Note: the PDK is modified. The flow below ran on IHP SG13G2 with a modified .lib file, in which the cells' delays, pin capacitances and power were randomly rescaled. The results are therefore not those of the original IHP SG13G2. The other PDK files (.lef, .gds, wire RC) are unchanged.

[src/rtl/packet_fifo.sv]
`timescale 1ns/1ps
// packet_fifo: packet-aware FIFO; writes stage until w_commit publishes them, w_discard drops them.
// Optional sticky overflow/underflow flags with err_clr when FIFO_ERR_EN is defined.
module packet_fifo #(
    parameter int DATA_W    = 8,
    parameter int DEPTH     = 64,
    parameter int ADDR_W    = 6,
    parameter int AF_THRESH = 56,
    parameter int AE_THRESH = 8
) (
    input  logic              clk,
    input  logic              n_rst,
    input  logic              w_enable,
    input  logic [DATA_W-1:0] w_data,
    input  logic              w_commit,
    input  logic              w_discard,
    input  logic              r_enable,
    output logic [DATA_W-1:0] r_data,
    output logic              empty,
    output logic              full,
    output logic              almost_full,
    output logic              almost_empty,
    output logic [ADDR_W:0]   count,
    output logic [ADDR_W:0]   space
`ifdef FIFO_ERR_EN
    ,
    output logic              overflow,
    output logic              underflow,
    input  logic              err_clr
`endif
);
    localparam logic [ADDR_W:0] L_DEPTH = (ADDR_W+1)'(DEPTH);
    localparam logic [ADDR_W:0] L_AF    = (ADDR_W+1)'(AF_THRESH);
    localparam logic [ADDR_W:0] L_AE    = (ADDR_W+1)'(AE_THRESH);

    logic [DATA_W-1:0] r_mem [DEPTH];
    logic [ADDR_W:0]   r_wr_ptr, r_cm_ptr, r_rd_ptr;
    logic [ADDR_W:0]   w_used, w_wr_next;
    logic              w_do_wr, w_do_rd;

    always_comb begin
        w_used       = r_wr_ptr - r_rd_ptr;
        full         = (w_used == L_DEPTH);
        empty        = (r_cm_ptr == r_rd_ptr);
        count        = r_cm_ptr - r_rd_ptr;
        space        = L_DEPTH - w_used;
        almost_full  = (w_used >= L_AF);
        almost_empty = (count <= L_AE);
        w_do_wr      = w_enable && !full && !w_discard;
        w_do_rd      = r_enable && !empty;
        w_wr_next    = r_wr_ptr + {{ADDR_W{1'b0}}, w_do_wr};
        r_data       = empty ? '0 : r_mem[r_rd_ptr[ADDR_W-1:0]];
    end

    always_ff @(posedge clk or negedge n_rst) begin
        if (!n_rst) begin
            for (int i = 0; i < DEPTH; i++) r_mem[i] <= '0;
        end else if (w_do_wr) begin
            r_mem[r_wr_ptr[ADDR_W-1:0]] <= w_data;
        end
    end

    // Discard rewinds staging to the commit point and overrides any same-cycle commit.
    always_ff @(posedge clk or negedge n_rst) begin
        if (!n_rst) begin
            r_wr_ptr <= '0;
            r_cm_ptr <= '0;
            r_rd_ptr <= '0;
        end else begin
            if (w_discard) r_wr_ptr <= r_cm_ptr;
            else begin
                r_wr_ptr <= w_wr_next;
                if (w_commit) r_cm_ptr <= w_wr_next;
            end
            if (w_do_rd) r_rd_ptr <= r_rd_ptr + 1'b1;
        end
    end

`ifdef FIFO_ERR_EN
    logic r_overflow, r_underflow;
    assign overflow  = r_overflow;
    assign underflow = r_underflow;

    always_ff @(posedge clk or negedge n_rst) begin
        if (!n_rst) begin
            r_overflow  <= 1'b0;
            r_underflow <= 1'b0;
        end else begin
            if (w_enable && full) r_overflow <= 1'b1;
            else if (err_clr) r_overflow <= 1'b0;
            if (r_enable && empty) r_underflow <= 1'b1;
            else if (err_clr) r_underflow <= 1'b0;
        end
    end
`endif
endmodule

[config.mk]
export PLATFORM = ihp-sg13g2
export DESIGN_NAME = packet_fifo
export DESIGN_NICKNAME = d
export VERILOG_FILES = /design/src/rtl/packet_fifo.sv
export SDC_FILE = /design/constraint.sdc
export NUM_CORES = 1
export LEC_CHECK = 0
export BUFFER_PORTS_ARGS = -buffer_cell sg13g2_buf_1
export CAP_MARGIN = 20
export CORE_MARGIN = 20
export CORE_UTILIZATION = 45
export CTS_CLUSTER_DIAMETER = 40
export DETAILED_ROUTE_END_ITERATION = 16
export GPL_TIMING_DRIVEN = 0
export HOLD_SLACK_MARGIN = 0.08
export LIB_FILES = /design/modified/sg13g2_stdcell_typ_1p20V_25C.lib
export MAX_ROUTING_LAYER = Metal4
export PLACE_DENSITY = 0.68
export SLEW_MARGIN = 20
export SYNTH_ARGS = -nofsm -noshare
export SYNTH_HDL_FRONTEND = slang
export SYNTH_SLANG_ARGS = --single-unit
[constraint.sdc]
create_clock -name clk -period 1.5 [get_ports clk]
set_input_delay 0.075 -clock clk [delete_from_list [all_inputs] [get_ports clk]]
set_output_delay 0.075 -clock clk [all_outputs]
set_load 0.1 [all_outputs]
[ihp-sg13g2_excerpts/config.mk]
# Excerpt of ihp-sg13g2/config.mk
# The design's config.mk overrides what is set with ?=.
export DONT_USE_CELLS += \
sg13g2_lgcp_1 \
sg13g2_sighold \
sg13g2_slgcp_1 \
sg13g2_dfrbp_2
export IO_PLACER_V ?= Metal2
export IO_PLACER_H ?= Metal3
export CORE_MARGIN ?= 17.5
export PLACE_DENSITY ?= 0.65
export MIN_ROUTING_LAYER    ?= Metal2
export MAX_ROUTING_LAYER    ?= Metal5
[ihp-sg13g2_excerpts/tech.lef]
# Excerpt of ihp-sg13g2/lef/sg13g2_tech.lef
LAYER Metal1
  TYPE ROUTING ;
  DIRECTION HORIZONTAL ;
  PITCH 0.42 ;
  WIDTH 0.16 ;
END Metal1
LAYER Metal2
  TYPE ROUTING ;
  DIRECTION VERTICAL ;
  PITCH 0.48 ;
  WIDTH 0.20 ;
END Metal2
LAYER Metal3
  TYPE ROUTING ;
  DIRECTION HORIZONTAL ;
  PITCH 0.42 ;
  WIDTH 0.20 ;
END Metal3
LAYER Metal4
  TYPE ROUTING ;
  DIRECTION VERTICAL ;
  PITCH 0.48 ;
  WIDTH 0.20 ;
END Metal4
LAYER Metal5
  TYPE ROUTING ;
  DIRECTION HORIZONTAL ;
  PITCH 0.42 ;
  WIDTH 0.20 ;
END Metal5
# Excerpt of ihp-sg13g2/lef/sg13g2_stdcell.lef
SITE CoreSite
  CLASS CORE ;
  SIZE 0.48 BY 3.78 ;
END CoreSite
[ihp-sg13g2_excerpts/setRC.tcl]
# Excerpt of ihp-sg13g2/setRC.tcl
# Resistance in kohm and capacitance in pF, per um of wire. Final timing uses extracted values instead.
set_layer_rc -layer Metal2 -resistance 2.53519E-03 -capacitance 1.69121E-04
set_layer_rc -layer Metal3 -resistance 1.54329E-03 -capacitance 1.82832E-04
set_layer_rc -layer Metal4 -resistance 6.31424E-04 -capacitance 1.66454E-04
set_layer_rc -layer Metal5 -resistance 6.84051E-04 -capacitance 8.57431E-05
set_wire_rc -signal -resistance 2.07259E-03 -capacitance 1.73072E-04
set_wire_rc -clock -resistance 2.48603E-03 -capacitance 1.44812E-04
[ihp-sg13g2_excerpts/modified/cells.lib]
/* Modified .lib (not the original IHP SG13G2 values) */
/* Excerpt of the modified library that the flow read. It holds, for a selection of cell families,
   the type with the most total area after synthesis of run 1. Some cells of the worst setup path
   after synthesis of run 1 are included. Delay tables are given for some arcs of that path, cut to
   the rows and columns near its slews and loads. Of an arc's conditions, only those that set its
   delay on the path are kept. The other tables are samples, cut to their first index points. Other
   cells, attributes and tables are omitted. */
/* /design/modified/sg13g2_stdcell_typ_1p20V_25C.lib (modified) */
library (sg13g2_stdcell_typ_1p20V_25C) {
  delay_model : table_lookup;
  capacitive_load_unit (1,pf);
  leakage_power_unit : "1pW";
  time_unit : "1ns";
  voltage_unit : "1V";
  input_threshold_pct_fall : 50;
  input_threshold_pct_rise : 50;
  nom_voltage : 1.2;
  output_threshold_pct_fall : 50;
  output_threshold_pct_rise : 50;
  slew_lower_threshold_pct_fall : 20;
  slew_lower_threshold_pct_rise : 20;
  slew_upper_threshold_pct_fall : 80;
  slew_upper_threshold_pct_rise : 80;
  power_lut_template (POWER_7x7ds1) {
    variable_1 : input_transition_time;
    variable_2 : total_output_net_capacitance;
  }
  lu_table_template (TIMING_DELAY_7x7ds1) {
    variable_1 : input_net_transition;
    variable_2 : total_output_net_capacitance;
  }
  power_lut_template (passive_POWER_7x1ds1) {
    variable_1 : input_transition_time;
  }
  cell (sg13g2_a21oi_1) {
    area : 9.072;
    cell_leakage_power : 254.139;
    pin (Y) {
      direction : "output";
      function : "!((A1*A2)+B1)";
      max_capacitance : 0.3;
    }
    pin (A1) {
      direction : "input";
      capacitance : 0.00244128;
      rise_capacitance : 0.0024186;
      fall_capacitance : 0.00246396;
    }
    pin (A2) {
      direction : "input";
      capacitance : 0.00247009;
      rise_capacitance : 0.00250761;
      fall_capacitance : 0.00243256;
    }
    pin (B1) {
      direction : "input";
      capacitance : 0.00233141;
      rise_capacitance : 0.00238853;
      fall_capacitance : 0.00227431;
    }
  }
  cell (sg13g2_a221oi_1) {
    area : 14.5152;
    pin (Y) {
      direction : "output";
      function : "!((A1*A2)+(B1*B2)+C1)";
      max_capacitance : 0.3;
      timing () {
        related_pin : "B2";
        timing_sense : negative_unate;
        timing_type : combinational;
        when : "(A1 * !A2 * B1 * !C1)";
        cell_fall (TIMING_DELAY_7x7ds1) {
          index_1 ("0.0186, 0.0966");
          index_2 ("0.001, 0.0234, 0.039");
          values ( \
            "0.0284354, 0.0823975, 0.119102", \
            "0.0456039, 0.103808, 0.1408" \
          );
        }
      }
    }
    pin (A1) {
      direction : "input";
      capacitance : 0.00240291;
      rise_capacitance : 0.00238241;
      fall_capacitance : 0.0024234;
    }
    pin (A2) {
      direction : "input";
      capacitance : 0.002432;
      rise_capacitance : 0.00247112;
      fall_capacitance : 0.00239289;
    }
    pin (B1) {
      direction : "input";
      capacitance : 0.00236887;
      rise_capacitance : 0.00236213;
      fall_capacitance : 0.00237561;
    }
    pin (B2) {
      direction : "input";
      capacitance : 0.00244668;
      rise_capacitance : 0.00249905;
      fall_capacitance : 0.00239431;
    }
    pin (C1) {
      direction : "input";
      capacitance : 0.00231328;
      rise_capacitance : 0.00237603;
      fall_capacitance : 0.00225053;
    }
  }
  cell (sg13g2_and2_1) {
    area : 9.072;
    cell_leakage_power : 236.689;
    pin (X) {
      direction : "output";
      function : "(A*B)";
      max_capacitance : 0.3;
      timing () {
        related_pin : "A";
        timing_sense : positive_unate;
        timing_type : combinational;
        cell_rise (TIMING_DELAY_7x7ds1) {
          index_1 ("0.0186, 0.0966");
          index_2 ("0.001, 0.0234");
          values ( \
            "0.0424304, 0.0864525", \
            "0.0630318, 0.107677" \
          );
        }
      }
    }
    pin (A) {
      direction : "input";
      capacitance : 0.00239001;
      rise_capacitance : 0.00239171;
      fall_capacitance : 0.0023883;
    }
    pin (B) {
      direction : "input";
      capacitance : 0.00238395;
      rise_capacitance : 0.00243413;
      fall_capacitance : 0.00233378;
    }
  }
  cell (sg13g2_buf_2) {
    area : 9.072;
    pin (X) {
      direction : "output";
      function : "A";
      max_capacitance : 0.6;
      timing () {
        related_pin : "A";
        timing_sense : positive_unate;
        timing_type : combinational;
        cell_fall (TIMING_DELAY_7x7ds1) {
          index_1 ("0.0186, 0.0966, 0.174");
          index_2 ("0.001, 0.0468, 0.078");
          values ( \
            "0.0390705, 0.0784435, 0.100932", \
            "0.0622904, 0.102495, 0.125038", \
            "0.0775565, 0.11898, 0.141621" \
          );
        }
      }
    }
    pin (A) {
      direction : "input";
      capacitance : 0.00206922;
      rise_capacitance : 0.00210377;
      fall_capacitance : 0.00203466;
    }
  }
  cell (sg13g2_buf_8) {
    area : 23.5872;
    cell_leakage_power : 1516.99;
    pin (X) {
      direction : "output";
      function : "A";
      max_capacitance : 2.4;
      internal_power () {
        related_pin : "A";
        rise_power (POWER_7x7ds1) {
          index_1 ("0.0186, 0.0966");
          index_2 ("0.001, 0.1872");
          values ( \
            "0.0424419, 0.0472959", \
            "0.0416058, 0.0449647" \
          );
        }
      }
    }
    pin (A) {
      direction : "input";
      capacitance : 0.00676697;
      rise_capacitance : 0.00687999;
      fall_capacitance : 0.00665395;
    }
  }
  cell (sg13g2_dfrbpq_1) {
    area : 48.9888;
    cell_leakage_power : 1184.4;
    pin (Q) {
      direction : "output";
      function : "IQ";
      max_capacitance : 0.3;
      timing () {
        related_pin : "CLK";
        timing_sense : non_unate;
        timing_type : rising_edge;
        cell_rise (TIMING_DELAY_7x7ds1) {
          index_1 ("0.0186, 0.0966");
          index_2 ("0.001, 0.0234");
          values ( \
            "0.112545, 0.15952", \
            "0.139596, 0.186985" \
          );
        }
      }
    }
    pin (CLK) {
      direction : "input";
      capacitance : 0.00221574;
      rise_capacitance : 0.00237548;
      fall_capacitance : 0.00202938;
      internal_power () {
        rise_power (passive_POWER_7x1ds1) {
          index_1 ("0.0186, 0.0966, 0.174");
          values ( \
            "0.0138085, 0.0133256, 0.0133586" \
          );
        }
      }
    }
    pin (D) {
      direction : "input";
      capacitance : 0.0011357;
      rise_capacitance : 0.00112762;
      fall_capacitance : 0.00114378;
    }
    pin (RESET_B) {
      direction : "input";
      capacitance : 0.00406933;
      rise_capacitance : 0.00407727;
      fall_capacitance : 0.0040627;
    }
    ff (IQ,IQN) {
      clear : "RESET_B'";
      clocked_on : "CLK";
      next_state : "D";
    }
  }
  cell (sg13g2_inv_1) {
    area : 5.4432;
    cell_leakage_power : 125.376;
    pin (Y) {
      direction : "output";
      function : "!(A)";
      max_capacitance : 0.3;
      timing () {
        related_pin : "A";
        timing_sense : negative_unate;
        timing_type : combinational;
        cell_rise (TIMING_DELAY_7x7ds1) {
          index_1 ("0.0186, 0.0966, 0.174");
          index_2 ("0.001, 0.0234");
          values ( \
            "0.0106936, 0.0441464", \
            "0.0207134, 0.0662371", \
            "0.0257188, 0.0837356" \
          );
        }
      }
    }
    pin (A) {
      direction : "input";
      capacitance : 0.00283878;
      rise_capacitance : 0.00289001;
      fall_capacitance : 0.00278755;
    }
  }
  cell (sg13g2_mux2_1) {
    area : 18.144;
    cell_leakage_power : 426.166;
    pin (X) {
      direction : "output";
      function : "(!S*A0)+(S*A1)";
      max_capacitance : 0.3;
      timing () {
        related_pin : "A0";
        timing_sense : positive_unate;
        timing_type : combinational;
        cell_rise (TIMING_DELAY_7x7ds1) {
          index_1 ("0.0186, 0.0966");
          index_2 ("0.001, 0.0234, 0.039");
          values ( \
            "0.0404365, 0.076582, 0.0993018", \
            "0.0586134, 0.0949291, 0.117698" \
          );
        }
      }
      internal_power () {
        related_pin : "S";
        rise_power (POWER_7x7ds1) {
          index_1 ("0.0186, 0.0966");
          index_2 ("0.001, 0.0234");
          values ( \
            "0.0142505, 0.0148481", \
            "0.0141071, 0.0146744" \
          );
        }
      }
    }
    pin (A0) {
      direction : "input";
      capacitance : 0.00236347;
      rise_capacitance : 0.00239956;
      fall_capacitance : 0.00232737;
    }
    pin (A1) {
      direction : "input";
      capacitance : 0.00245192;
      rise_capacitance : 0.00248787;
      fall_capacitance : 0.00241597;
    }
    pin (S) {
      direction : "input";
      capacitance : 0.00429276;
      rise_capacitance : 0.0043321;
      fall_capacitance : 0.00425343;
    }
  }
  cell (sg13g2_nand3_1) {
    area : 9.072;
    cell_leakage_power : 194.422;
    pin (Y) {
      direction : "output";
      function : "!(A*B*C)";
      max_capacitance : 0.3;
    }
    pin (A) {
      direction : "input";
      capacitance : 0.00218863;
      rise_capacitance : 0.00221596;
      fall_capacitance : 0.00216129;
    }
    pin (B) {
      direction : "input";
      capacitance : 0.00228721;
      rise_capacitance : 0.00236733;
      fall_capacitance : 0.00220709;
    }
    pin (C) {
      direction : "input";
      capacitance : 0.00226417;
      rise_capacitance : 0.00235619;
      fall_capacitance : 0.00217215;
    }
  }
  cell (sg13g2_nand4_1) {
    area : 10.8864;
    pin (Y) {
      direction : "output";
      function : "!(A*B*C*D)";
      max_capacitance : 0.3;
      timing () {
        related_pin : "C";
        timing_sense : negative_unate;
        timing_type : combinational;
        cell_rise (TIMING_DELAY_7x7ds1) {
          index_1 ("0.0186, 0.0966, 0.174");
          index_2 ("0.001, 0.0234");
          values ( \
            "0.0170425, 0.0499155", \
            "0.0329919, 0.0722119", \
            "0.0422332, 0.0904582" \
          );
        }
      }
    }
    pin (A) {
      direction : "input";
      capacitance : 0.00218198;
      rise_capacitance : 0.00220588;
      fall_capacitance : 0.00215808;
    }
    pin (B) {
      direction : "input";
      capacitance : 0.00228786;
      rise_capacitance : 0.0023613;
      fall_capacitance : 0.0022144;
    }
    pin (C) {
      direction : "input";
      capacitance : 0.00230209;
      rise_capacitance : 0.0023852;
      fall_capacitance : 0.00221899;
    }
    pin (D) {
      direction : "input";
      capacitance : 0.0022795;
      rise_capacitance : 0.00237217;
      fall_capacitance : 0.00218684;
    }
  }
  cell (sg13g2_nor3_1) {
    area : 9.072;
    pin (Y) {
      direction : "output";
      function : "!(A+B+C)";
      max_capacitance : 0.3;
      timing () {
        related_pin : "B";
        timing_sense : negative_unate;
        timing_type : combinational;
        cell_rise (TIMING_DELAY_7x7ds1) {
          index_1 ("0.0186, 0.0966, 0.174");
          index_2 ("0.001, 0.0234");
          values ( \
            "0.0542099, 0.205325", \
            "0.073327, 0.227159", \
            "0.0854415, 0.247101" \
          );
        }
      }
    }
    pin (A) {
      direction : "input";
      capacitance : 0.00234856;
      rise_capacitance : 0.0023167;
      fall_capacitance : 0.00238042;
    }
    pin (B) {
      direction : "input";
      capacitance : 0.00235736;
      rise_capacitance : 0.00234987;
      fall_capacitance : 0.00236487;
    }
    pin (C) {
      direction : "input";
      capacitance : 0.00226103;
      rise_capacitance : 0.00232142;
      fall_capacitance : 0.00220065;
    }
  }
  cell (sg13g2_nor3_2) {
    area : 16.3296;
    cell_leakage_power : 436.419;
    pin (Y) {
      direction : "output";
      function : "!(A+B+C)";
      max_capacitance : 0.6;
    }
    pin (A) {
      direction : "input";
      capacitance : 0.00449256;
      rise_capacitance : 0.00444125;
      fall_capacitance : 0.00454387;
    }
    pin (B) {
      direction : "input";
      capacitance : 0.0044864;
      rise_capacitance : 0.00448512;
      fall_capacitance : 0.00448768;
    }
    pin (C) {
      direction : "input";
      capacitance : 0.00434604;
      rise_capacitance : 0.00447966;
      fall_capacitance : 0.00421242;
    }
  }
  cell (sg13g2_o21ai_1) {
    area : 9.072;
    cell_leakage_power : 164.632;
    pin (Y) {
      direction : "output";
      function : "!((A1+A2)*B1)";
      max_capacitance : 0.3;
      timing () {
        related_pin : "A2";
        timing_sense : negative_unate;
        timing_type : combinational;
        cell_fall (TIMING_DELAY_7x7ds1) {
          index_1 ("0.0186, 0.0966");
          index_2 ("0.001, 0.0234");
          values ( \
            "0.0365698, 0.124316", \
            "0.058186, 0.156929" \
          );
        }
      }
    }
    pin (A1) {
      direction : "input";
      capacitance : 0.00384357;
      rise_capacitance : 0.00394917;
      fall_capacitance : 0.00373797;
    }
    pin (A2) {
      direction : "input";
      capacitance : 0.00380828;
      rise_capacitance : 0.0040214;
      fall_capacitance : 0.00359517;
    }
    pin (B1) {
      direction : "input";
      capacitance : 0.00365898;
      rise_capacitance : 0.00376157;
      fall_capacitance : 0.00355639;
    }
  }
  cell (sg13g2_or3_2) {
    area : 14.5152;
    cell_leakage_power : 240.243;
    pin (X) {
      direction : "output";
      function : "(A+B+C)";
      max_capacitance : 0.6;
      timing () {
        related_pin : "A";
        timing_sense : positive_unate;
        timing_type : combinational;
        cell_rise (TIMING_DELAY_7x7ds1) {
          index_1 ("0.0186, 0.0966");
          index_2 ("0.001, 0.0468, 0.078");
          values ( \
            "0.0446812, 0.0888756, 0.115232", \
            "0.070947, 0.115565, 0.141845" \
          );
        }
      }
    }
    pin (A) {
      direction : "input";
      capacitance : 0.00248226;
      rise_capacitance : 0.00249022;
      fall_capacitance : 0.00247429;
    }
    pin (B) {
      direction : "input";
      capacitance : 0.00242068;
      rise_capacitance : 0.00245408;
      fall_capacitance : 0.00238728;
    }
    pin (C) {
      direction : "input";
      capacitance : 0.00230084;
      rise_capacitance : 0.0023952;
      fall_capacitance : 0.00220648;
    }
  }
  cell (sg13g2_xnor2_1) {
    area : 14.5152;
    cell_leakage_power : 350.581;
    pin (Y) {
      direction : "output";
      function : "!(A^B)";
      max_capacitance : 0.3;
      timing () {
        related_pin : "A";
        timing_sense : non_unate;
        timing_type : combinational;
        cell_rise (TIMING_DELAY_7x7ds1) {
          index_1 ("0.0186, 0.0966");
          index_2 ("0.001, 0.0234, 0.039");
          values ( \
            "0.0429729, 0.147268, 0.218314", \
            "0.0647309, 0.172681, 0.244014" \
          );
        }
      }
    }
    pin (A) {
      direction : "input";
      capacitance : 0.0062964;
      rise_capacitance : 0.00633358;
      fall_capacitance : 0.00625923;
    }
    pin (B) {
      direction : "input";
      capacitance : 0.00569891;
      rise_capacitance : 0.00572276;
      fall_capacitance : 0.00567505;
    }
  }
}
The following results are with the modified .lib, not the original.
Word level (Yosys, flattened, before mapping)
Cells that the tools add are included. Widths: inputs -> output; s select.

$lt $le $gt $ge: 5. Add/sub/neg operators: 5. Multiplexer cells: 8. Reductions and logical operators: 8. Bitwise logic cells: 3. Equality and inequality tests: 2.

Operator list (count): $bwmux 512 (1); $bmux 8 s6 (1); $demux 8 s6 (1); $mux 8 (4); $ge 7x7->1 const B (2); $not 6->7 (2); $sub 7x7->7 (2); $add 7x1->7 (1); $add 7x1->7 const B (1); $eq 7x7->1 (1); $eq 7x7->1 const B (1); $ge 7x6->1 const B (1); $le 7x4->1 const B (1); $lt 7x1->1 const B (1); $mux 7 (1); $sub 7x7->7 const A (1); $logic_and 1x1->1 (4); $logic_not 1->1 (3); $reduce_and 2->1 (1); $not 1->1 (1).

Flip-flop bits (word level): 533. Logic and storage cells: 98. Output and inout port bits: 26. Input port bits: 14.

Longest topological paths before layout
Gate-level depths: netlist of run 1.

Depth after elaboration: 7. Gate-level depth with buffers: 17. Mapped depth without buffers: 8.

Worst setup path after synthesis of run 1
Ideal clock, no wire load.

Path type: register to output. Start point: reg r_rd_ptr[0]. End point: out almost_empty. Slack: -0.769 ns. Arrival time: 2.194 ns. Required time: 1.425 ns. Buffers on the path: 3. Stages on the path, launching flop included: 12. Path through: dfrbpq_1 buf_8 nor2b_1 a221oi_1 buf_1 nor3_1 o21ai_1 buf_2 nand4_1 nand2_1 nor4_1 nor4_1.

Cells in the longest elaborated chain, start to end: 2.

RTL lines: from (decl) (RTL line 37) `logic [ADDR_W:0] r_wr_ptr, r_cm_ptr, r_rd_ptr;`; from (signal assigned) (RTL line 75) `if (w_do_rd) r_rd_ptr <= r_rd_ptr + 1'b1;`; $sub 7x7->7 (RTL line 45) `count = r_cm_ptr - r_rd_ptr;`; via count[6] (RTL line 23) `output logic [ADDR_W:0] count,`; $le 7x4->1 (RTL line 48) `almost_empty = (count <= L_AE);`; to (decl) (RTL line 22) `output logic almost_empty,`.

The timed path passes the listed nets, and every way through them passes these cells.

Worst setup path in the final report of run 1
Start point: reg r_rd_ptr[0]. End point: out r_data[3].

Cells in the longest elaborated chain, start to end: 5. Elaborated cells on any way between the ends: 6. Those cells by class: 1 x eq/ne; 4 x mux; 1 x bitwise.

RTL lines: $not 6->7 (not written as such) (RTL line 52) `r_data = empty ? '0 : r_mem[r_rd_ptr[ADDR_W-1:0]];`; $bmux 8 s6 (RTL line 52); $mux 8 (not written as such) (2 in a row) (RTL line 52); $mux 8 * (RTL line 52); to (decl) (RTL line 18) `output logic [DATA_W-1:0] r_data,`.

Mark *: on every way between the ends. The rest lies on a longest branch, timed or not. The select of a mux whose other input is x is not followed.

Cells and area after synthesis of run 1, for the excerpt's cell types
Instances and area: dfrbpq_1 (count 533, area of all instances 26111.0 um2); mux2_1 (count 515, area of all instances 9344.2 um2); buf_8 (count 50, area of all instances 1179.4 um2); nor3_2 (count 21, area of all instances 342.9 um2); xnor2_1 (count 22, area of all instances 319.3 um2); or3_2 (count 18, area of all instances 261.3 um2); nand3_1 (count 28, area of all instances 254.0 um2); nor3_1 (count 28, area of all instances 254.0 um2); o21ai_1 (count 16, area of all instances 145.2 um2); a21oi_1 (count 14, area of all instances 127.0 um2); buf_2 (count 13, area of all instances 117.9 um2); a221oi_1 (count 6, area of all instances 87.1 um2); and2_1 (count 9, area of all instances 81.6 um2); nand4_1 (count 6, area of all instances 65.3 um2); inv_1 (count 7, area of all instances 38.1 um2); types not in the excerpt (20) (count 493, area of all instances 9459.9 um2); all cells (count 1779, area of all instances 48188.3 um2).

Slew, load and delay along the worst setup path after synthesis of run 1
Ideal clock, no wire load.

Path type: register to output. Clock arrival at the launching flip-flop: 0.0000 ns.

Arc by arc: dfrbpq_1 (timing arc CLK to Q, transitions rise to rise, input transition 0.0000 ns, output load 0.0069 pF, arc delay 0.1184 ns, output arrival 0.1184 ns); buf_8 (timing arc A to X, transitions rise to rise, input transition 0.0286 ns, output load 0.0224 pF, arc delay 0.0442 ns, output arrival 0.1626 ns); nor2b_1 (timing arc B_N to Y, transitions rise to rise, input transition 0.0161 ns, output load 0.0113 pF, arc delay 0.0999 ns, output arrival 0.2625 ns); a221oi_1 (timing arc B2 to Y, transitions rise to fall, input transition 0.0854 ns, output load 0.0018 pF, arc delay 0.0451 ns, output arrival 0.3076 ns); buf_1 (timing arc A to X, transitions fall to fall, input transition 0.0342 ns, output load 0.0085 pF, arc delay 0.0498 ns, output arrival 0.3574 ns); nor3_1 (timing arc B to Y, transitions fall to rise, input transition 0.0234 ns, output load 0.0040 pF, arc delay 0.0758 ns, output arrival 0.4332 ns); o21ai_1 (timing arc A2 to Y, transitions rise to fall, input transition 0.0692 ns, output load 0.0020 pF, arc delay 0.0550 ns, output arrival 0.4882 ns); buf_2 (timing arc A to X, transitions fall to fall, input transition 0.0324 ns, output load 0.0198 pF, arc delay 0.0594 ns, output arrival 0.5476 ns); nand4_1 (timing arc C to Y, transitions fall to rise, input transition 0.0277 ns, output load 0.0024 pF, arc delay 0.0209 ns, output arrival 0.5685 ns); nand2_1 (timing arc B to Y, transitions rise to fall, input transition 0.0187 ns, output load 0.0023 pF, arc delay 0.0207 ns, output arrival 0.5892 ns); nor4_1 (timing arc C to Y, transitions fall to rise, input transition 0.0133 ns, output load 0.1023 pF, arc delay 0.9793 ns, output arrival 1.5685 ns); nor4_1 (timing arc A to Y, transitions rise to fall, input transition 1.2991 ns, output load 0.1000 pF, arc delay 0.6257 ns, output arrival 2.1942 ns).

Arrival time: 2.1942 ns. Required time: 1.4250 ns. Slack: -0.7692 ns.

The following results are with the modified .lib, not the original.
==> results of run 1 <==
[path summary, 6_finish.rpt]
check | from | to | slack [ns] | cells after the start
setup reg to reg | r_rd_ptr[0] | r_mem[270] | 0.10 | 18
min in group asynchronous | n_rst | r_mem[389] | 0.38 | 4
setup / recovery | r_rd_ptr[0] | r_data[3] | 0.07 | 10
hold reg to reg | r_mem[245] | r_mem[245] | 0.20 | 1
max in group asynchronous | n_rst | r_mem[386] | 0.70 | 7
hold / removal | w_discard | r_wr_ptr[3] | 0.14 | 5
[metrics by stage]
step | hold WS (ns) | area, um^2 | power (mW) | setup slack [ns] | TNS [ns]
floorplan | 0.1448 | 48320 | 44.49 | -0.1394 | -0.2471
global placement | 0.1932 | 48530 | 48.20 | -5.151 | -2667.01
finish | 0.1420 | 57950 | 70.41 | 0.07110 | 0
detailed placement | 0.1939 | 50130 | 48.52 | -0.3634 | -20.15
CTS | 0.08410 | 57650 | 70.01 | 0.003097 | 0
global route | 0.1139 | 57920 | 71.75 | -0.02837 | -0.02847
[layout make-up]
cell class / instances / area, um^2
inverters: 8 / 45.36
diodes: 7 / 38.10
clock inverters: 38 / 333.9
multi-input cells: 1002 / 19170
clock buffers: 168 / 6612
repair buffers: 283 / 2571
plain buffers: 236 / 3070
fillers: 4986 / 47070
flip-flops and latches: 533 / 26110
[placed cells by master, fill, tap and decap left out, drive strengths merged]
| cell | instances |
|---|---|
| a21oi | 14 |
| a22oi | 9 |
| antennanp | 7 |
| dfrbpq | 533 |
| or4 | 6 |
| xnor2 | 22 |
| mux2 | 516 |
| nand3b | 3 |
| or3 | 25 |
| nand2 | 33 |
| nor4 | 5 |
| buf | 676 |
| nand3 | 28 |
| dlygate4sd3 | 11 |
| xor2 | 11 |
| a221oi | 6 |
| nand2b | 19 |
| mux4 | 166 |
| nor3 | 49 |
| or2 | 5 |
| nor2 | 28 |
| and3 | 3 |
| and2 | 9 |
| inv | 46 |
| o21ai | 16 |
| nor2b | 23 |
| nand4 | 6 |
[cells by family (layout without fill, tap and decap cells)]
kind of cell | after synthesis | count (layout) | share of synthesized area [%]
buffers and inverters | 244 | 733 | 6.224
muxes | 682 | 682 | 32.56
AOI/OAI and AO/OA | 45 | 45 | 0.9481
and+or+nand+nor | 242 | 242 | 5.091
xor gates and xnor gates | 33 | 33 | 0.9940
DFF | 533 | 533 | 54.19
other | 0 | 7 | 0
[cells in the mapped netlist]
master and instances:
mux2_2 1, nand4_1 6, dfrbpq_1 533, nor3_1 28
or3_1 7, buf_8 50, nor2b_2 3, nor2b_1 20
nor2_1 26, and3_1 3, inv_1 7, xor2_1 11
nand2b_1 19, a22oi_1 9, nand3b_1 3, inv_2 1
and2_1 9, buf_2 13, nand2_1 33, nor3_2 21
or4_1 6, o21ai_1 16, a221oi_1 6, nor2_2 2
or2_1 5, nand3_1 28, xnor2_1 22, mux4_1 166
buf_1 139, or3_2 18, mux2_1 515, buf_4 29
nor4_1 5, buf_16 5, a21oi_1 14
[worst reg2reg max path, stage delays in order (launching register included)]
cell and delay [ns]:
dfrbpq_1 0.12, buf_8 0.05, nor2b_2 0.06, a221oi_1 0.08, buf_4 0.07, o21ai_1 0.06, and2_1 0.05, a221oi_1 0.07
buf_2 0.07, nor3_2 0.03, buf_8 0.05, buf_16 0.05, buf_16 0.04, buf_1 0.08, buf_16 0.06, buf_1 0.10
nor3_2 0.12, buf_8 0.08, mux2_1 0.08
[layer usage]
metal | wire (um) | up-vias | global-route usage, % | part of all wire (%)
Metal5 | 0 | - | - | 0
Metal4 | 2759 | 0 | 0.1366 | 2.5
Metal3 | 54660 | 306 | 18.60 | 49
Metal2 | 54700 | 8429 | 24.36 | 49
Metal1 | - | 8029 | - | -
[power by group through the flow]
stage	Sequential (mW)	Clock [mW]	Combinational, mW
5_1_grt	29.5	21.7	20.6
3_3_place_gp	29.8	0	18.4
3_5_place_dp	29.4	0	19.1
2_1_floorplan	29.1	0	15.4
6_report	29.3	21.2	19.9
4_1_cts	29.3	21.1	19.6
[state kept, by name, indices dropped and copies added, names as in the netlist]
name,cells
r_wr_ptr,7
r_rd_ptr,7
r_cm_ptr,7
r_mem,512
[timing repair]
action | in CTS | in global routing
resized for setup | 87 | 32
endpoints found under the hold margin | 25 | 0
setup endpoints to repair | 270 | 13
pin swaps | 7 | 7
setup buffers | 9 | 14
hold buffers | 11 | 0
==> impl_metrics.json, run 1 <==
{
  "status": "complete, but fails checks",
  "violations": "fanout limit",
  "syn_to_final_growth_pct": 20.26,
  "path_buf_inv": 6,
  "final_cells": 2275,
  "worstPathRequired_ns": 1.42,
  "cts_num_sinks": 533,
  "rsz0062_at_grt": "yes",
  "drive_gt1_share_pct": 19.31,
  "cp_common_cell": "mux4_1",
  "grt_pass1_wl_um": 160200,
  "finalWirelength_um": 112100,
  "fin_util_pct": 55.18,
  "synth_top_area_share_pct": 54.19,
  "powerDensity_nw_per_um2": 1215,
  "drv_slew": 0,
  "clock_path_buffers": 3,
  "peakVddDrop_v": 0.02483,
  "finalHoldViolations": 0,
  "crit_path_top_delay_cell": "mux4_1",
  "synthDistinctLibCells": 35,
  "antenna_found_initial": 0,
  "worst-slew-pin-transition_ns": 0.3123,
  "cp-start-kind": "register",
  "die_width_um": 367.2,
  "drv_fanout": 2,
  "worst-path-max-fanout": 8,
  "yosysSeqAreaShare_pct": 54.19,
  "yosys.area.top_type": "dfrbpq_1",
  "drt_iter0_drc": 995,
  "cp_slowest_stage_delay_ns": 0.16,
  "endpoint_kind": "output pin",
  "crit_family": "buffers and inverters",
  "netlist_instances": 1779,
  "dieArea_um2": 134900,
  "cts_htree_levels": 4,
  "synth_area_leaders": "dfrbpq_1 (54%), mux2_1 (19%), mux4_1 (13%), buf_8 (2.4%), buf_1 (2.1%)",
  "cts-root-buf": "buf_16",
  "die_h_um": 367.2,
  "worstPathCellList": "buf_8 -> buf_1 -> buf_2 -> buf_2 -> buf_4 -> mux4_1 -> mux4_1 -> mux4_1 -> nor2b_2 -> buf_4",
  "drc": 0,
  "fmax_ghz": 0.6998,
  "wl_per_cell_um": 49.28,
  "hp-class": "in -> reg",
  "insertion_delay_ns": 0.19,
  "critPathKind": "reg -> out",
  "pin_count": 40,
  "rows": 85,
  "critical_path_arrival_ns": 1.35,
  "nWellTaps": 0,
  "gp_congestion": 0.6367,
  "p_clk_share_pct": 30.1,
  "post-route-min-period_ns": 1.429,
  "detail-route-antenna-nets": 0,
  "ys_ff_latch": 533,
  "synth.net_count": 1793,
  "overflow": 0,
  "p_comb_share_pct": 28.2,
  "ys_warn_count": 1,
  "period_share_pct": 95.26,
  "switching_share_pct": 19.34,
  "portBuffers": 29,
  "maxCapViolCount": 0,
  "dp_cells": 2028,
  "seqPwrFrac_pct": 41.6,
  "coreArea_um2": 105000,
  "synth.cell_area_um2": 48190,
  "grt_pass1_vias": 18100,
  "start_util_pct": 45.88,
  "cts_tree": "built",
  "dp_hpwl_um": 85390,
  "nets": 2195,
  "grt_max_degree": 17,
  "slew_headroom_pct": 87.54,
  "syn_area_per_cell_um2": 27.09,
  "drt_pass1_iterations": 5,
  "grt_usage_pct": 14.70,
  "cts.clk_slew.worst_paths_ns": 0.01,
  "vias": 16760,
  "cts_buffers": 117,
  "internal_power_mw": 56.78,
  "fin_skew_ns": 0.01177,
  "p_sw_mw": 13.61,
  "avgViaCountPerCell": 7.369,
  "leakagePower_nw": 6378,
  "setup_violations": 0
}
Note: power is estimated with default switching activity, not from simulation.
==> run 2: changes to the inputs <==
--- a/config.mk
+++ b/config.mk
@@ -8,14 +8,14 @@
 export BUFFER_PORTS_ARGS = -buffer_cell sg13g2_buf_1
 export CAP_MARGIN = 20
 export CORE_MARGIN = 20
-export CORE_UTILIZATION = 45
+export CORE_UTILIZATION = 50
 export CTS_CLUSTER_DIAMETER = 40
 export DETAILED_ROUTE_END_ITERATION = 16
 export GPL_TIMING_DRIVEN = 0
 export HOLD_SLACK_MARGIN = 0.08
 export LIB_FILES = /design/modified/sg13g2_stdcell_typ_1p20V_25C.lib
 export MAX_ROUTING_LAYER = Metal4
-export PLACE_DENSITY = 0.68
+export PLACE_DENSITY = 0.74
 export SLEW_MARGIN = 20
 export SYNTH_ARGS = -nofsm -noshare
 export SYNTH_HDL_FRONTEND = slang
The following results are with the modified .lib, not the original.
==> impl_metrics.json, run 2 (synthesis gave the netlist of run 1 again) <==
{
  "cts.clk_slew.worst_paths_ns": 0.01,
  "fin_skew_ns": 0.006085,
  "cts_buffers": 119,
  "rows": 81,
  "crit_family": "buffers and inverters",
  "drv_fanout": 1,
  "vias": 17120,
  "leakagePower_nw": 5299,
  "rsz0062_at_grt": "yes",
  "dr_wl_metal3_um": 51760,
  "largest_reg_flops": 512,
  "powerDensity_nw_per_um2": 1214,
  "layout_common_cells": "dfrbpq_1 (533), mux2_1 (515), buf_1 (340)",
  "slew_headroom_pct": 87.47,
  "antenna_found_initial": 0,
  "status": "complete, but fails checks",
  "pin_count": 40,
  "hp-class": "in -> reg",
  "r2r_end": "r_mem[435]",
  "period_share_pct": 95.01,
  "grt_max_degree": 17,
  "r2r_cells": 17,
  "cts_num_sinks": 533,
  "place_ws_ns": -0.5177,
  "fin_ws_ns": 0.07489,
  "fin_util_pct": 60.93,
  "drt_pass1_iterations": 5,
  "start_util_pct": 50.76,
  "crit_cells": 11,
  "tns_ns": 0,
  "portBuffers": 29,
  "post-route-min-period_ns": 1.425,
  "multiInputGateArea_um2": 19190,
  "finalWirelength_um": 112400,
  "detail-route-antenna-nets": 0,
  "clock_path_buffers": 3,
  "worstPathCellList": "buf_8 -> buf_1 -> buf_2 -> buf_4 -> mux4_1 -> mux4_1 -> nand2_1 -> a21oi_1 -> a21oi_1 -> nor2_2 -> buf_2",
  "coreArea_um2": 94940,
  "fmax_ghz": 0.7017,
  "mostFrequentLayoutCell": "dfrbpq_1",
  "gp_congestion": 0.6092,
  "worstPathRequired_ns": 1.42,
  "crit_path_top_delay_cell": "mux4_1",
  "peakVddDrop_v": 0.01688,
  "grt_pass1_wl_um": 160500,
  "r2r-start": "r_rd_ptr[0]",
  "critPathLaunch": "r_rd_ptr[0]",
  "finalHoldViolations": 0,
  "die_width_um": 350.4,
  "cts_htree_levels": 4,
  "cp_slowest_stage_delay_ns": 0.14,
  "grt_pass1_vias": 18270,
  "worst-slew-pin-transition_ns": 0.3141,
  "wl_per_cell_um": 49.56,
  "metal4WireLength_um": 5010,
  "n_fill_cell": 4150,
  "insertion_delay_ns": 0.18,
  "reg2reg_slack_ns": 0.08,
  "dieArea_um2": 122800,
  "cp-start-kind": "register",
  "violations": "fanout limit",
  "nets": 2193,
  "die_h_um": 350.4,
  "critical_path_arrival_ns": 1.35,
  "worst-path-max-fanout": 8,
  "critPathKind": "reg -> out",
  "setup_violations": 0,
  "syn_to_final_growth_pct": 20.05,
  "grt_usage_pct": 16.23,
  "regArea_um2": 26110,
  "dp_hpwl_um": 85680,
  "path_buf_inv": 5,
  "dp_cells": 2023,
  "cp-endpoint": "r_data[2]",
  "drive_gt1_share_pct": 19.66,
  "maxCapViolCount": 0,
  "regMostFlops": "r_mem",
  "metal2_length_um": 55640,
  "drt_iter0_drc": 1219,
  "drv_slew": 0,
  "final_cells": 2268,
  "cts_tree": "built",
  "drc": 0,
  "cts-root-buf": "buf_16",
  "endpoint_kind": "output pin",
  "antennaDiodeCount": 0,
  "nWellTaps": 0,
  "holdWs_ns": 0.1169,
  "overflow": 0,
  "avgViaCountPerCell": 7.548
}
-- run 2: power breakdown --
group / internal, mW / switching [mW]
logic: 11.8 / 7.95
clock network: 16.3 / 4.88
registers: 28.6 / 0.772
-- run 2: layer usage --
| layer | up-vias | part of all wire (%) | GRT usage, % |
|---|---|---|---|
| Metal4 | 0 | 4.5 | 0.7239 |
| Metal3 | 520 | 46 | 19.46 |
| Metal1 | 8023 | - | - |
| Metal5 | - | 0 | - |
| Metal2 | 8576 | 49 | 27.69 |
-- run 2: worst min-delay path by stage --
stage	start	end	slack (ns)	depth (start not counted)
global route	r_enable	r_rd_ptr[0]	0.08	4
floorplan	n_rst	r_cm_ptr[0]	0.14	0
finish	r_enable	r_rd_ptr[0]	0.12	4
global placement	r_mem[255]	r_mem[255]	0.19	1
CTS	r_enable	r_rd_ptr[0]	0.08	4
detailed placement	r_mem[474]	r_mem[474]	0.19	1
-- run 2: layout make-up --
| class | instances | area share, % |
|---|---|---|
| flip-flops and latches | 533 | 45.14 |
| multi-input cells | 1002 | 33.18 |
| clock buffers | 166 | 11.36 |
| plain buffers | 233 | 5.181 |
| repair buffers | 282 | 4.382 |
| clock inverters | 44 | 0.6837 |
| inverters | 8 | 0.07841 |
-- run 2: stage by stage --
stage / power, mW / area, um^2
after floorplan: 44.49 / 48320
after global placement: 48.21 / 48530
after detailed placement: 48.48 / 50090
after CTS: 69.87 / 57580
after global routing: 71.52 / 57850
final: 70.25 / 57850
-- run 2: worst register-to-register path, delay by kind of cell (launching register included) --
family / cells / stage delay, ns
flops: 1 / 0.12
buf+inv: 9 / 0.59
compound gates: 2 / 0.19
mux: 2 / 0.20
simple gates: 4 / 0.21
-- run 2: timing repair --
| item | CTS | global route |
|---|---|---|
| pin swaps | 7 | 9 |
| setup buffers | 12 | 19 |
| hold endpoints to repair | 15 | 0 |
| gates resized for setup | 84 | 34 |
| hold buffers | 7 | 0 |
| setup endpoints to repair | 137 | 143 |
| gates cloned | 0 | 0 |
